## src/rtl/inst_fetch_if.sv

```systemverilog
// ---------------------------------------------------------------------------
// inst_fetch_if
//   Groups the signals between the fetch stage, its program ROM, the decoder
//   and the run/jump control into one bundle.
//
//   master : the fetch stage. It drives adrs/rd to the ROM, inst/inst_pc/
//            inst_valid to the decoder and exports pc.
//   slave  : the environment. It drives run, jmp/jmp_adrs, the ROM data (dout)
//            and the decoder's inst_ready.
// ---------------------------------------------------------------------------
interface inst_fetch_if #(
   parameter int AW = 8,
   parameter int DW = 8
);
   logic          run;
   logic          jmp;
   logic [AW-1:0] jmp_adrs;
   logic [AW-1:0] adrs;
   logic          rd;
   logic [DW-1:0] dout;
   logic [DW-1:0] inst;
   logic [AW-1:0] inst_pc;
   logic          inst_valid;
   logic          inst_ready;
   logic [AW-1:0] pc;

   modport master (
      input  run, jmp, jmp_adrs, dout, inst_ready,
      output adrs, rd, inst, inst_pc, inst_valid, pc
   );

   modport slave (
      output run, jmp, jmp_adrs, dout, inst_ready,
      input  adrs, rd, inst, inst_pc, inst_valid, pc
   );
endinterface

```

## src/rtl/inst_fetch.sv

```systemverilog
// ---------------------------------------------------------------------------
// inst_fetch
//   Instruction fetch stage that sits directly upstream of the program ROM.
//   It owns the program counter and drives the ROM address and read strobe.
//   It captures the combinational ROM output into a small prefetch FIFO and
//   hands {instruction, address} pairs to the decoder over valid/ready.
//
//   Ports
//     clk             system clock, rising edge
//     rst             asynchronous, active-high reset
//     bus (master)    run, jmp, jmp_adrs, dout, inst_ready  (in)
//                     adrs, rd, inst, inst_pc, inst_valid, pc (out)
//
//   A fetch completes at every edge where rd=1. At that edge {dout, pc} is
//   written to the FIFO and pc advances, wrapping modulo 2^AW. A jmp at an
//   edge reloads pc and empties the FIFO. A pop in the same cycle as a jmp is
//   lost together with the rest of the queue.
// ---------------------------------------------------------------------------
module inst_fetch #(
   parameter int            AW       = 8,
   parameter int            DW       = 8,
   parameter int            DEPTH    = 2,
   parameter logic [AW-1:0] PC_RESET = '0
) (
   input  logic         clk,
   input  logic         rst,
   inst_fetch_if.master bus
);
   localparam int             PW       = $clog2(DEPTH);
   localparam int             CW       = PW + 1;
   localparam logic [CW-1:0]  FULL_CNT = CW'(DEPTH);

   typedef enum logic [1:0] {
      IDLE  = 2'b00,
      FETCH = 2'b01,
      STALL = 2'b10
   } state_t;

   state_t        state_q, state_d;
   logic [AW-1:0] pc_q, pc_d;
   logic [CW-1:0] count_q, count_d;
   logic [PW-1:0] rd_ptr_q, rd_ptr_d;
   logic [PW-1:0] wr_ptr_q, wr_ptr_d;
   logic [DW-1:0] inst_mem_q [DEPTH];
   logic [AW-1:0] pc_mem_q   [DEPTH];

   logic valid;
   logic full;
   logic pop;
   logic push;

   assign valid = (count_q != '0);
   assign full  = (count_q == FULL_CNT);
   assign pop   = valid & bus.inst_ready;
   // A full FIFO can still accept a new fetch when the head leaves in the
   // same cycle. rst is included so the strobe drops immediately on an
   // asynchronous reset, not only at the next clock edge.
   assign push  = bus.run & ~bus.jmp & ~rst & (~full | pop);

   assign bus.adrs       = pc_q;
   assign bus.pc         = pc_q;
   assign bus.rd         = push;
   assign bus.inst_valid = valid;
   assign bus.inst       = valid ? inst_mem_q[rd_ptr_q] : '0;
   assign bus.inst_pc    = valid ? pc_mem_q[rd_ptr_q]   : '0;

   // PC / FIFO occupancy next state
   always_comb begin
      pc_d     = pc_q;
      count_d  = count_q;
      rd_ptr_d = rd_ptr_q;
      wr_ptr_d = wr_ptr_q;
      if (bus.jmp) begin
         pc_d     = bus.jmp_adrs;
         count_d  = '0;
         rd_ptr_d = '0;
         wr_ptr_d = '0;
      end else begin
         // DEPTH is a power of two, so the pointers wrap without explicit
         // compare logic.
         count_d  = count_q + CW'(push) - CW'(pop);
         rd_ptr_d = rd_ptr_q + PW'(pop);
         wr_ptr_d = wr_ptr_q + PW'(push);
         if (push) begin
            pc_d = pc_q + 1'b1;
         end
      end
   end

   // Control state. rd is derived straight from occupancy rather than from
   // the state. That keeps it correct in the first cycle after run rises,
   // when the FIFO may still hold entries from before the stop.
   always_comb begin
      state_d = state_q;
      if (bus.jmp) begin
         state_d = bus.run ? FETCH : IDLE;
      end else begin
         unique case (state_q)
            IDLE:    if (bus.run) state_d = FETCH;
            FETCH: begin
               if (!bus.run)         state_d = IDLE;
               else if (full & ~pop) state_d = STALL;
            end
            STALL: begin
               if (!bus.run) state_d = IDLE;
               else if (pop) state_d = FETCH;
            end
            default: state_d = IDLE;
         endcase
      end
   end

   always_ff @(posedge clk or posedge rst) begin
      if (rst) begin
         state_q  <= IDLE;
         pc_q     <= PC_RESET;
         count_q  <= '0;
         rd_ptr_q <= '0;
         wr_ptr_q <= '0;
      end else begin
         state_q  <= state_d;
         pc_q     <= pc_d;
         count_q  <= count_d;
         rd_ptr_q <= rd_ptr_d;
         wr_ptr_q <= wr_ptr_d;
      end
   end

   // FIFO storage is data only. Stale contents are masked by inst_valid, so
   // it carries no reset.
   always_ff @(posedge clk) begin
      if (push) begin
         inst_mem_q[wr_ptr_q] <= bus.dout;
         pc_mem_q[wr_ptr_q]   <= pc_q;
      end
   end
endmodule

```

## src/flat_wrapper.sv

```systemverilog
// flat-port wrapper written by rule: the top's interface ports become plain ports
module inst_fetch_flat 
#(
   parameter int            AW       = 8,
   parameter int            DW       = 8,
   parameter int            DEPTH    = 2,
   parameter logic [AW-1:0] PC_RESET = '0
)
  (clk, rst, bus_run, bus_jmp, bus_jmp_adrs, bus_dout, bus_inst_ready, bus_adrs, bus_rd, bus_inst, bus_inst_pc, bus_inst_valid, bus_pc);
  inst_fetch_if #(.AW(AW), .DW(DW)) bus_i ();
  input  logic clk;
  input  logic rst;
  input wire logic [$bits(bus_i.run)-1:0] bus_run;
  input wire logic [$bits(bus_i.jmp)-1:0] bus_jmp;
  input wire logic [$bits(bus_i.jmp_adrs)-1:0] bus_jmp_adrs;
  input wire logic [$bits(bus_i.dout)-1:0] bus_dout;
  input wire logic [$bits(bus_i.inst_ready)-1:0] bus_inst_ready;
  output wire logic [$bits(bus_i.adrs)-1:0] bus_adrs;
  output wire logic [$bits(bus_i.rd)-1:0] bus_rd;
  output wire logic [$bits(bus_i.inst)-1:0] bus_inst;
  output wire logic [$bits(bus_i.inst_pc)-1:0] bus_inst_pc;
  output wire logic [$bits(bus_i.inst_valid)-1:0] bus_inst_valid;
  output wire logic [$bits(bus_i.pc)-1:0] bus_pc;
  assign bus_i.run = bus_run;
  assign bus_i.jmp = bus_jmp;
  assign bus_i.jmp_adrs = bus_jmp_adrs;
  assign bus_i.dout = bus_dout;
  assign bus_i.inst_ready = bus_inst_ready;
  assign bus_adrs = bus_i.adrs;
  assign bus_rd = bus_i.rd;
  assign bus_inst = bus_i.inst;
  assign bus_inst_pc = bus_i.inst_pc;
  assign bus_inst_valid = bus_i.inst_valid;
  assign bus_pc = bus_i.pc;
  inst_fetch #(.AW(AW), .DW(DW), .DEPTH(DEPTH), .PC_RESET(PC_RESET)) u_core (.clk(clk), .rst(rst), .bus(bus_i));
endmodule
```

## config.mk

```make
export PLATFORM = asap7
export DESIGN_NAME = inst_fetch_flat
export DESIGN_NICKNAME = d
export VERILOG_FILES = /design/src/rtl/inst_fetch_if.sv /design/src/rtl/inst_fetch.sv /design/src/flat_wrapper.sv
export SDC_FILE = /design/constraint.sdc
export NUM_CORES = 1
export LEC_CHECK = 0
export BUFFER_PORTS_ARGS = -buffer_cell BUFx2_ASAP7_75t_R
export CAP_MARGIN = 15
export CORE_ASPECT_RATIO = 0.7
export CORE_MARGIN = 2
export CORE_UTILIZATION = 50
export CORNER = BC
export DETAILED_ROUTE_END_ITERATION = 10
export PLACE_DENSITY = 0.71
export SLEW_MARGIN = 20
export SYNTH_ARGS = -nofsm -noshare
export SYNTH_HDL_FRONTEND = slang
export SYNTH_SLANG_ARGS = --single-unit
```

## constraint.sdc

```tcl
# times in ps, capacitances in fF
create_clock -name clk -period 290 [get_ports clk]
set_clock_uncertainty 20 [all_clocks]
set_input_delay 29 -clock clk [delete_from_list [all_inputs] [get_ports clk]]
set_output_delay 29 -clock clk [all_outputs]
set_load 1 [all_outputs]
```

# Word level (Yosys, flattened, before mapping)

Memories as Yosys holds them, arrays and structs flattened.
Index checks and enable logic that the tools add are counted.

Bits in registers: 12
Bits in writable memories: 32
Bits of input ports: 21
Output and inout port bits: 34
Logic and storage cells: 31
Memories kept: 2

Memory list:

| memory            | depth | width | rd ports | clocked after Yosys merged registers in | write ports | line             | text |
|---|---|---|---|---|---|---|---|
| u_core.inst_mem_q | 2     | 8     | 1        | 0                                       | 1           | inst_fetch.sv:44 | `logic [DW-1:0] inst_mem_q [DEPTH];` |
| u_core.pc_mem_q   | 2     | 8     | 1        | 0                                       | 1           | inst_fetch.sv:45 | `logic [AW-1:0] pc_mem_q [DEPTH];` |

$add $sub $neg: 5
Equal/unequal tests: 1
Multiplexer cells: 9
Bitwise operators: 8
Reductions and logical operators: 2

Operator list:

| cell                                                          | number |
|---|---|
| 8-bit 2-to-1 mux                                              | 4 |
| 8-bit by 1-bit adder with 8-bit output, second input constant | 1 |
| 1-bit AND                                                     | 4 |
| 1-bit 2-to-1 mux                                              | 4 |
| 2-bit nonzero test                                            | 2 |
| 1-bit inverter                                                | 3 |
| 1-bit adder                                                   | 2 |
| 2-bit by 1-bit adder with 2-bit output                        | 1 |
| 2-bit == test, second input constant                          | 1 |
| 2-bit 2-to-1 mux                                              | 1 |
| 2-bit by 1-bit subtractor with 2-bit output                   | 1 |
| 1-bit bitwise OR                                              | 1 |

# Depth between registers and ports, before layout

Gate-level depths: netlist of run 1.

Depth after elaboration: 7
Depth in mapped cells: 6
Mapped depth without buffers: 4

# Worst setup path before layout of run 1

Ideal clock, no wire load.

Path type: reg-to-reg
Start point: register u_core.pc_q[2] (netlist: u_core.bus.adrs[2])
End point: register u_core.pc_q[7] (netlist: u_core.bus.adrs[7])
Setup time: 5.9 ps
Arrival time: 172.8 ps
Data required time: 264.1 ps
Setup slack: 91.2 ps
Stages on the path, launching flop included: 5
Path buffers: 0
Clock period less this slack: 198.8 ps
Cell sequence: DFFASRHQNx1 OR4x1 OR3x1 OR4x1 AO222x2

Cells in the longest elaborated chain, start to end: 3

Ends and longest elaborated chain:

| what                                   | line              | text |
|---|---|---|
| start: declaration                     | inst_fetch.sv:40  | `logic [AW-1:0] pc_q, pc_d;` |
| start signal: assignment               | inst_fetch.sv:122 | `pc_q <= pc_d;` |
| 8-bit by 1-bit adder with 8-bit output | inst_fetch.sv:85  | `pc_d = pc_q + 1'b1;` |
| 8-bit 2-to-1 mux                       | inst_fetch.sv:84  | `if (push) begin` |
| 8-bit 2-to-1 mux                       | inst_fetch.sv:73  | `if (bus.jmp) begin` |

No other way between the ends. The select of a mux whose other input is x is not followed.
A chain may end at the register's enable or synchronous reset.

# Worst setup path in the final report of run 1

Start point: register u_core.count_q[0]
End point: output bus_rd

Cells in the longest elaborated chain, start to end: 4
Elaborated cells between the ends (all ways): 6
Those cells by class: eq/ne: 1; bitwise: 4; reduce/logical: 1

Ends and longest elaborated chain:

| what                                                       | line                               | text |
|---|---|---|
| start: declaration                                         | inst_fetch.sv:41                   | `logic [CW-1:0] count_q, count_d;` |
| start signal: assignment                                   | inst_fetch.sv:123                  | `count_q <= count_d;` |
| 2-bit nonzero test / 2-bit == test (equally long branches) | inst_fetch.sv:52, inst_fetch.sv:53 |  |
| 1-bit AND / 1-bit inverter (equally long branches)         | inst_fetch.sv:54, inst_fetch.sv:58 |  |
| 1-bit bitwise OR (*)                                       | inst_fetch.sv:58                   | `assign push = bus.run & ~bus.jmp & ~rst & (~full \| pop);` |
| 1-bit AND (*)                                              | inst_fetch.sv:58                   |  |
| end: declaration                                           | flat_wrapper.sv:19                 | `output wire logic [$bits(bus_i.rd)-1:0] bus_rd;` |

Mark *: on every way between the ends. The rest lies on a longest branch, timed or not.

==> results of run 1 <==
worst max-delay path, stage by stage (launching register included):
cell and delay, ps:
DFFASRHQNx1 56, INVx1 15, OR3x1 53, AND2x2 32, BUFx2 15
area by class of cell:
type	count	area [um^2]	share of cell area
tap	50	1.46	0.0350
multi-input combinational	157	16.3	0.392
clock inverter	1	0.0729	0.00175
timing repair buffer	96	7.12	0.171
tie	12	0.525	0.0126
sequential	44	13.9	0.333
inverter	40	1.76	0.0424
clock buffer	7	0.510	0.0123
how the worst max path moves through the flow:
stage | endpoint | slack, ps | depth (start not counted)
2_1_floorplan | u_core.bus.adrs[7]$_DFFE_PP0P_ | 91 | 4
3_3_place_gp | u_core.bus.adrs[6]$_DFFE_PP0P_ | 58 | 6
3_5_place_dp | u_core.bus.adrs[6]$_DFFE_PP0P_ | 56 | 6
4_1_cts | bus_rd | 29 | 4
5_1_grt | bus_rd | 19 | 4
6_report | bus_rd | 27 | 4
state kept, by name (all words and copies together) (netlist names):
signal and cells:
u_core.rd_ptr_q 1, u_core.count_q 2, u_core.wr_ptr_q 1, u_core.bus.adrs 8, u_core.pc_mem_q 16, u_core.inst_mem_q 16
cells by family after synthesis:
logic type             count (synthesis)
other                                  1
buffers and inverters                 70
AND/OR/NAND/NOR                       84
flip-flops                            44
XOR/XNOR                               1
AO/OA/AOI/OAI                         72
metal layers:
metal  routed length, um  share of wire  track usage
M7                     0              0            0
M5                    30          0.039       0.0199
M3                   341           0.45        0.109
M6                     0              0            0
M4                    85           0.11       0.0268
M2                   305           0.40        0.143
repair_timing:
| item | in CTS | in global routing |
|---|---|---|
| hold buffers | 35 | 3 |
| setup buffers | 0 | 0 |
| endpoints found under the hold margin | 38 | 4 |
synthesized netlist by cell type (all sizes together):
cell type and count:
AND5 2, AND3 7, BUF 30, AND2 4
NAND2 19, NOR2 6, AO32 2, OR5 3
DFFASRHQN 12, OAI21 2, AO222 1, DFFHQN 32
TIEHI 1, OA21 3, AO221 4, AOI21 18
AND4 33, INV 40, OR3 7, OA31 1
OR4 3, AO21 19, XNOR2 1, OA211 22
metrics by stage:
| stage | area, um^2 | power, mW | setup WS, ps |
|---|---|---|---|
| 6_report | 41.7 | 0.596 | 26.6 |
| 3_3_place_gp | 38.3 | 0.481 | 58.4 |
| 4_1_cts | 41.4 | 0.596 | 28.8 |
| 3_5_place_dp | 38.3 | 0.482 | 56.1 |
| 5_1_grt | 41.7 | 0.615 | 19.4 |
| 2_1_floorplan | 34.9 | 0.452 | 91.2 |
power breakdown:
group          internal [mW]  total (mW)  leakage, nW  switching (mW)
Sequential             0.288       0.327         6.16          0.0384
Clock                 0.0342       0.109        0.353          0.0745
Combinational         0.0848       0.160         16.4          0.0757
Total                  0.407       0.596         22.9           0.189
==> results.sh, run 1 <==
export IMPL_area_delta_synth_final_pct=21.0
export IMPL_die_y_um=10.9
export IMPL_cts_sinks=44
export IMPL_critPathCaptureType="output port"
export IMPL_status="finished, final reports clean"
export IMPL_fin_crit_ps=263
export IMPL_netlist_area_um2=34.4
export IMPL_cts_buffers=5
export IMPL_vias=2794
export IMPL_post_cts_resized=0
export IMPL_clk_pin_slew_worst_paths_ps=30
export IMPL_cp_max_fo=18
export IMPL_regToRegEndpoint="u_core.bus.adrs[3]$_DFFE_PP0P_"
export IMPL_hold_viol=0
export IMPL_dieArea_um2=152
export IMPL_grt_pass1_wl_um=1240
export IMPL_relSlewSlack=0.703
export IMPL_grt_use_total=0.0610
export IMPL_critical_path_required_ps=241
export IMPL_cp_arrival_ps=214
export IMPL_clock_tree_buffer_depth=2
export IMPL_whs_endpoint="u_core.inst_mem_q[0][4]$_DFFE_PP_"
export IMPL_synth_xor_area_share=0.00466
export IMPL_critPathKind="reg -> out"
export IMPL_fin_cells=407
export IMPL_setup_tns_ps=0
export IMPL_postRouteAntennaNets=0
export IMPL_fmax_ghz=3.80
export IMPL_synthTopCellsByArea="DFFHQNx1 27%, DFFASRHQNx1 13%, AND4x1 9.2%"
export IMPL_tightest_slew_ps=95.1
export IMPL_portBuffers=54
export IMPL_hold_depth=4
export IMPL_initial_core_util=0.519
export IMPL_yosys_warnings=1
export IMPL_p_per_area_mw_per_mm2=14300
export IMPL_n_antenna_cell=0
export IMPL_r2r_cells=5
export IMPL_critPathLaunchType="flip-flop"
export IMPL_drc_errors=0
export IMPL_timing_final_setup_violations=0
export IMPL_nNetsFinal=377
export IMPL_utilization=0.628
export IMPL_place_congestion=0.542
export IMPL_leakagePower_nw=22.9
export IMPL_drive_gt1_frac=0.398
export IMPL_min_path_type="in -> reg"
export IMPL_place_hpwl_um=538
export IMPL_fin_crit_sh=0.908
export IMPL_htreeDepth=2
export IMPL_synth_comb_area_leader="simple AND/OR/NAND/NOR gates"
export IMPL_r2r_start="u_core.count_q[0]$_DFF_PP0_"
export IMPL_syn_avg_cell_area_um2=0.127
export IMPL_maxCapViolCount=0
export IMPL_yosysSeqAreaShare=0.403
export IMPL_reg2reg_slack_ps=59
export IMPL_grt_overflow=0
export IMPL_drtIter0Drc=117
export IMPL_final_common_cell="BUFx2"
export IMPL_grt_setup_unrepaired="no"
export IMPL_hp_start="bus_dout[4]"
export IMPL_synth_cells=272
export IMPL_placedCellCount=361
export IMPL_grt_max_degree=36
export IMPL_core_area_um2=66.3
export IMPL_vias_per_cell=6.86
export IMPL_holdWs_ps=1.14
export IMPL_routed_wl_um=762
export IMPL_yosysTopAreaCell="DFFHQNx1"
export IMPL_ioPinCount=55
export IMPL_synth_simple_gate_area_share=0.235
export IMPL_synth_seq_cells=44
export IMPL_yosysTopAreaCellShare=0.271
export IMPL_dr_pass1_iters=4
export IMPL_final_cell_mix="99 x BUFx2, 39 x INVx1, 32 x DFFHQNx1"
export IMPL_grt_pass1_vias=2534
export IMPL_die_w_um=13.9
export IMPL_cts_tree="done"
export IMPL_synth_fa_ha_area_frac=0
export IMPL_cts_root_buf="BUFx2"
export IMPL_vdd_drop_max_uv=3700
export IMPL_rows=25
export IMPL_route_detailed_wl_per_inst_um=1.87
export IMPL_synth_compound_area_frac=0.235
export IMPL_startpoint="u_core.count_q[0]$_DFF_PP0_"
export IMPL_slew_viol_final=0
export IMPL_clkLatencyLatePin_ps=41
export IMPL_synth_distinct_cells=31
export IMPL_fillers=375
(Power assumes the default switching activity.)
==> inputs of run 2 (changes only) <==
--- a/config.mk
+++ b/config.mk
@@ -7,12 +7,14 @@
 export LEC_CHECK = 0
 export BUFFER_PORTS_ARGS = -buffer_cell BUFx2_ASAP7_75t_R
 export CAP_MARGIN = 15
+export CELL_PAD_IN_SITES_DETAIL_PLACEMENT = 1
+export CELL_PAD_IN_SITES_GLOBAL_PLACEMENT = 1
 export CORE_ASPECT_RATIO = 0.7
 export CORE_MARGIN = 2
-export CORE_UTILIZATION = 50
+export CORE_UTILIZATION = 46
 export CORNER = BC
 export DETAILED_ROUTE_END_ITERATION = 10
-export PLACE_DENSITY = 0.71
+export PLACE_DENSITY = 0.82
 export SLEW_MARGIN = 20
 export SYNTH_ARGS = -nofsm -noshare
 export SYNTH_HDL_FRONTEND = slang
==> run 2 against run 1 <==
Sequential cell count unchanged; non-clock buffer count increased by 6; utilization decreased by 4.1 points; die area increased by 5.8%; first-iteration DRC count decreased by 55%; cell area increased by 1.4%; cell count increased by 2.0%; largest cell class unchanged; global-route usage increased by 0.58 points; routed wire length increased by 16%; combinational power increased by 3%; sequential share of layout area decreased by 0.46 points.
==> results.sh, run 2 (same netlist as run 1, synthesis figures left out) <==
export IMPL_status="finished, final reports clean"
export IMPL_route_detailed_wl_per_inst_um=2.13
export IMPL_hp_start="bus_dout[2]"
export IMPL_cts_tree="done"
export IMPL_timing_final_setup_violations=0
export IMPL_r2r_cells=5
export IMPL_clkLatencyLatePin_ps=42
export IMPL_p_switching_uw=200
export IMPL_rows=26
export IMPL_critPathLaunchType="flip-flop"
export IMPL_whs_endpoint="u_core.inst_mem_q[1][2]$_DFFE_PP_"
export IMPL_htreeDepth=2
export IMPL_wl_m2_um=332
export IMPL_combPwrFrac=0.269
export IMPL_hold_depth=4
export IMPL_min_path_type="in -> reg"
export IMPL_drc_errors=0
export IMPL_p_per_area_mw_per_mm2=14500
export IMPL_vias=2842
export IMPL_grt_max_degree=42
export IMPL_leakagePower_nw=23.2
export IMPL_fin_crit_ps=260
export IMPL_routed_wl_um=882
export IMPL_power_share_switching=0.327
export IMPL_crit_path_cell_trace="NAND2x1 > OA211x2 > BUFx2"
export IMPL_cts_buffers=5
export IMPL_cts_sinks=44
export IMPL_die_y_um=11.2
export IMPL_initial_core_util=0.478
export IMPL_final_common_cell="BUFx2"
export IMPL_grt_pass1_vias=2706
export IMPL_utilization=0.586
export IMPL_drive_gt1_frac=0.408
export IMPL_grt_overflow=0
export IMPL_regToRegEndpoint="u_core.pc_mem_q[0][7]$_DFFE_PP_"
export IMPL_critPathKind="reg -> out"
export IMPL_relSlewSlack=0.692
export IMPL_p_clk_frac=0.197
export IMPL_vias_per_cell=6.85
export IMPL_p_int_uw=412
export IMPL_ioPinCount=55
export IMPL_core_area_um2=72.0
export IMPL_area_delta_synth_final_pct=22.7
export IMPL_drtIter0Drc=53
export IMPL_portBuffers=54
export IMPL_cts_root_buf="BUFx2"
export IMPL_clock_tree_buffer_depth=2
export IMPL_die_w_um=14.3
export IMPL_critical_path_required_ps=241
export IMPL_r2r_start="u_core.count_q[0]$_DFF_PP0_"
export IMPL_slew_viol_final=0
export IMPL_dieArea_um2=161
export IMPL_seqPwrFrac=0.534
export IMPL_fin_crit_sh=0.897
export IMPL_grt_pass1_wl_um=1390
export IMPL_final_cell_mix="102 x BUFx2, 39 x INVx1, 32 x DFFHQNx1"
export IMPL_place_congestion=0.540
export IMPL_place_hpwl_um=599
export IMPL_setup_tns_ps=0
export IMPL_wl_m3_um=407
export IMPL_hold_viol=0
export IMPL_fmax_ghz=3.84
export IMPL_cp_arrival_ps=211
export IMPL_holdWs_ps=2.44
export IMPL_vdd_drop_max_uv=4450
export IMPL_reg2reg_slack_ps=59
export IMPL_tightest_slew_ps=98.5
export IMPL_cp_max_fo=19
export IMPL_dr_pass1_iters=4
export IMPL_postRouteAntennaNets=0
export IMPL_grt_setup_unrepaired="no"
export IMPL_nNetsFinal=383
export IMPL_crit_slowest_cell="DFFASRHQNx1"
export IMPL_maxCapViolCount=0
export IMPL_critPathMaxStageDelay_ps=63
export IMPL_routed_wl_m4_um=101
export IMPL_grt_use_total=0.0668
export IMPL_clk_pin_slew_worst_paths_ps=33
export IMPL_critPathCaptureType="output port"
export IMPL_n_antenna_cell=0
==> run 2: cell count changes in the layout (fill, tap and decap cells not counted), sizes merged <==
cell	change
INV	+1
BUF	+5
==> run 2: what timing repair did <==
item	4_1_cts	5_1_grt
hold buffers	43	0
gates resized for setup	0	0
endpoints found under the hold margin	38	0
setup buffers	0	0
==> run 2: critical path, delay by kind of cell (launching register included) <==
| kind | cells | cell delay (ps) |
|---|---|---|
| flops | 1 | 63 |
| simple gates | 1 | 53 |
| compound gates | 1 | 31 |
| buf+inv | 1 | 14 |
==> run 2: metrics by stage <==
stage | power [mW] | std cells | cell area (um^2) | setup WS, ps
final | 0.612 | 415 | 42.2 | 29.7
after global routing | 0.632 | 415 | 42.2 | 21.7
after CTS | 0.614 | 415 | 42.2 | 32.7
after detailed placement | 0.485 | 364 | 38.4 | 67.8
after global placement | 0.482 | 364 | 38.4 | 70.0
after floorplan | 0.452 | 283 | 34.9 | 91.2
==> run 2: layout make-up <==
cell class / instances / area [um^2]
Clock buffer: 6 / 0.481
Clock inverter: 2 / 0.175
Fill cell: 565 / 29.8
Inverter: 40 / 1.76
Multi-Input combinational cell: 157 / 16.3
Sequential cell: 44 / 13.9
Tap cell: 52 / 1.52
Tie cell: 12 / 0.525
Timing Repair Buffer: 102 / 7.57
==> run 2: metal layers <==
| metal | track usage | share of wire |
|---|---|---|
| M7 | 0 | 0 |
| M6 | 0 | 0 |
| M5 | 0.0241 | 0.046 |
| M4 | 0.0286 | 0.11 |
| M3 | 0.128 | 0.46 |
| M2 | 0.145 | 0.38 |
==> run 2: worst max path at each step <==
stage / from / endpoint / slack [ps]
final: u_core.count_q[1]$_DFF_PP0_ / bus_inst_pc[5] / 30
after global placement: bus_jmp / bus_rd / 70
after global routing: u_core.count_q[1]$_DFF_PP0_ / bus_inst_pc[5] / 22
after CTS: u_core.count_q[1]$_DFF_PP0_ / bus_inst_pc[3] / 33
after detailed placement: u_core.count_q[0]$_DFF_PP0_ / u_core.inst_mem_q[0][6]$_DFFE_PP_ / 68
after floorplan: u_core.bus.adrs[2]$_DFFE_PP0P_ / u_core.bus.adrs[7]$_DFFE_PP0P_ / 91
==> run 2: power by group through the flow <==
stage	registers, mW	clock network (mW)	logic (mW)
after floorplan	0.328	0	0.124
after global placement	0.334	0	0.148
after detailed placement	0.335	0	0.150
after CTS	0.327	0.121	0.165
after global routing	0.330	0.128	0.175
final	0.327	0.120	0.165
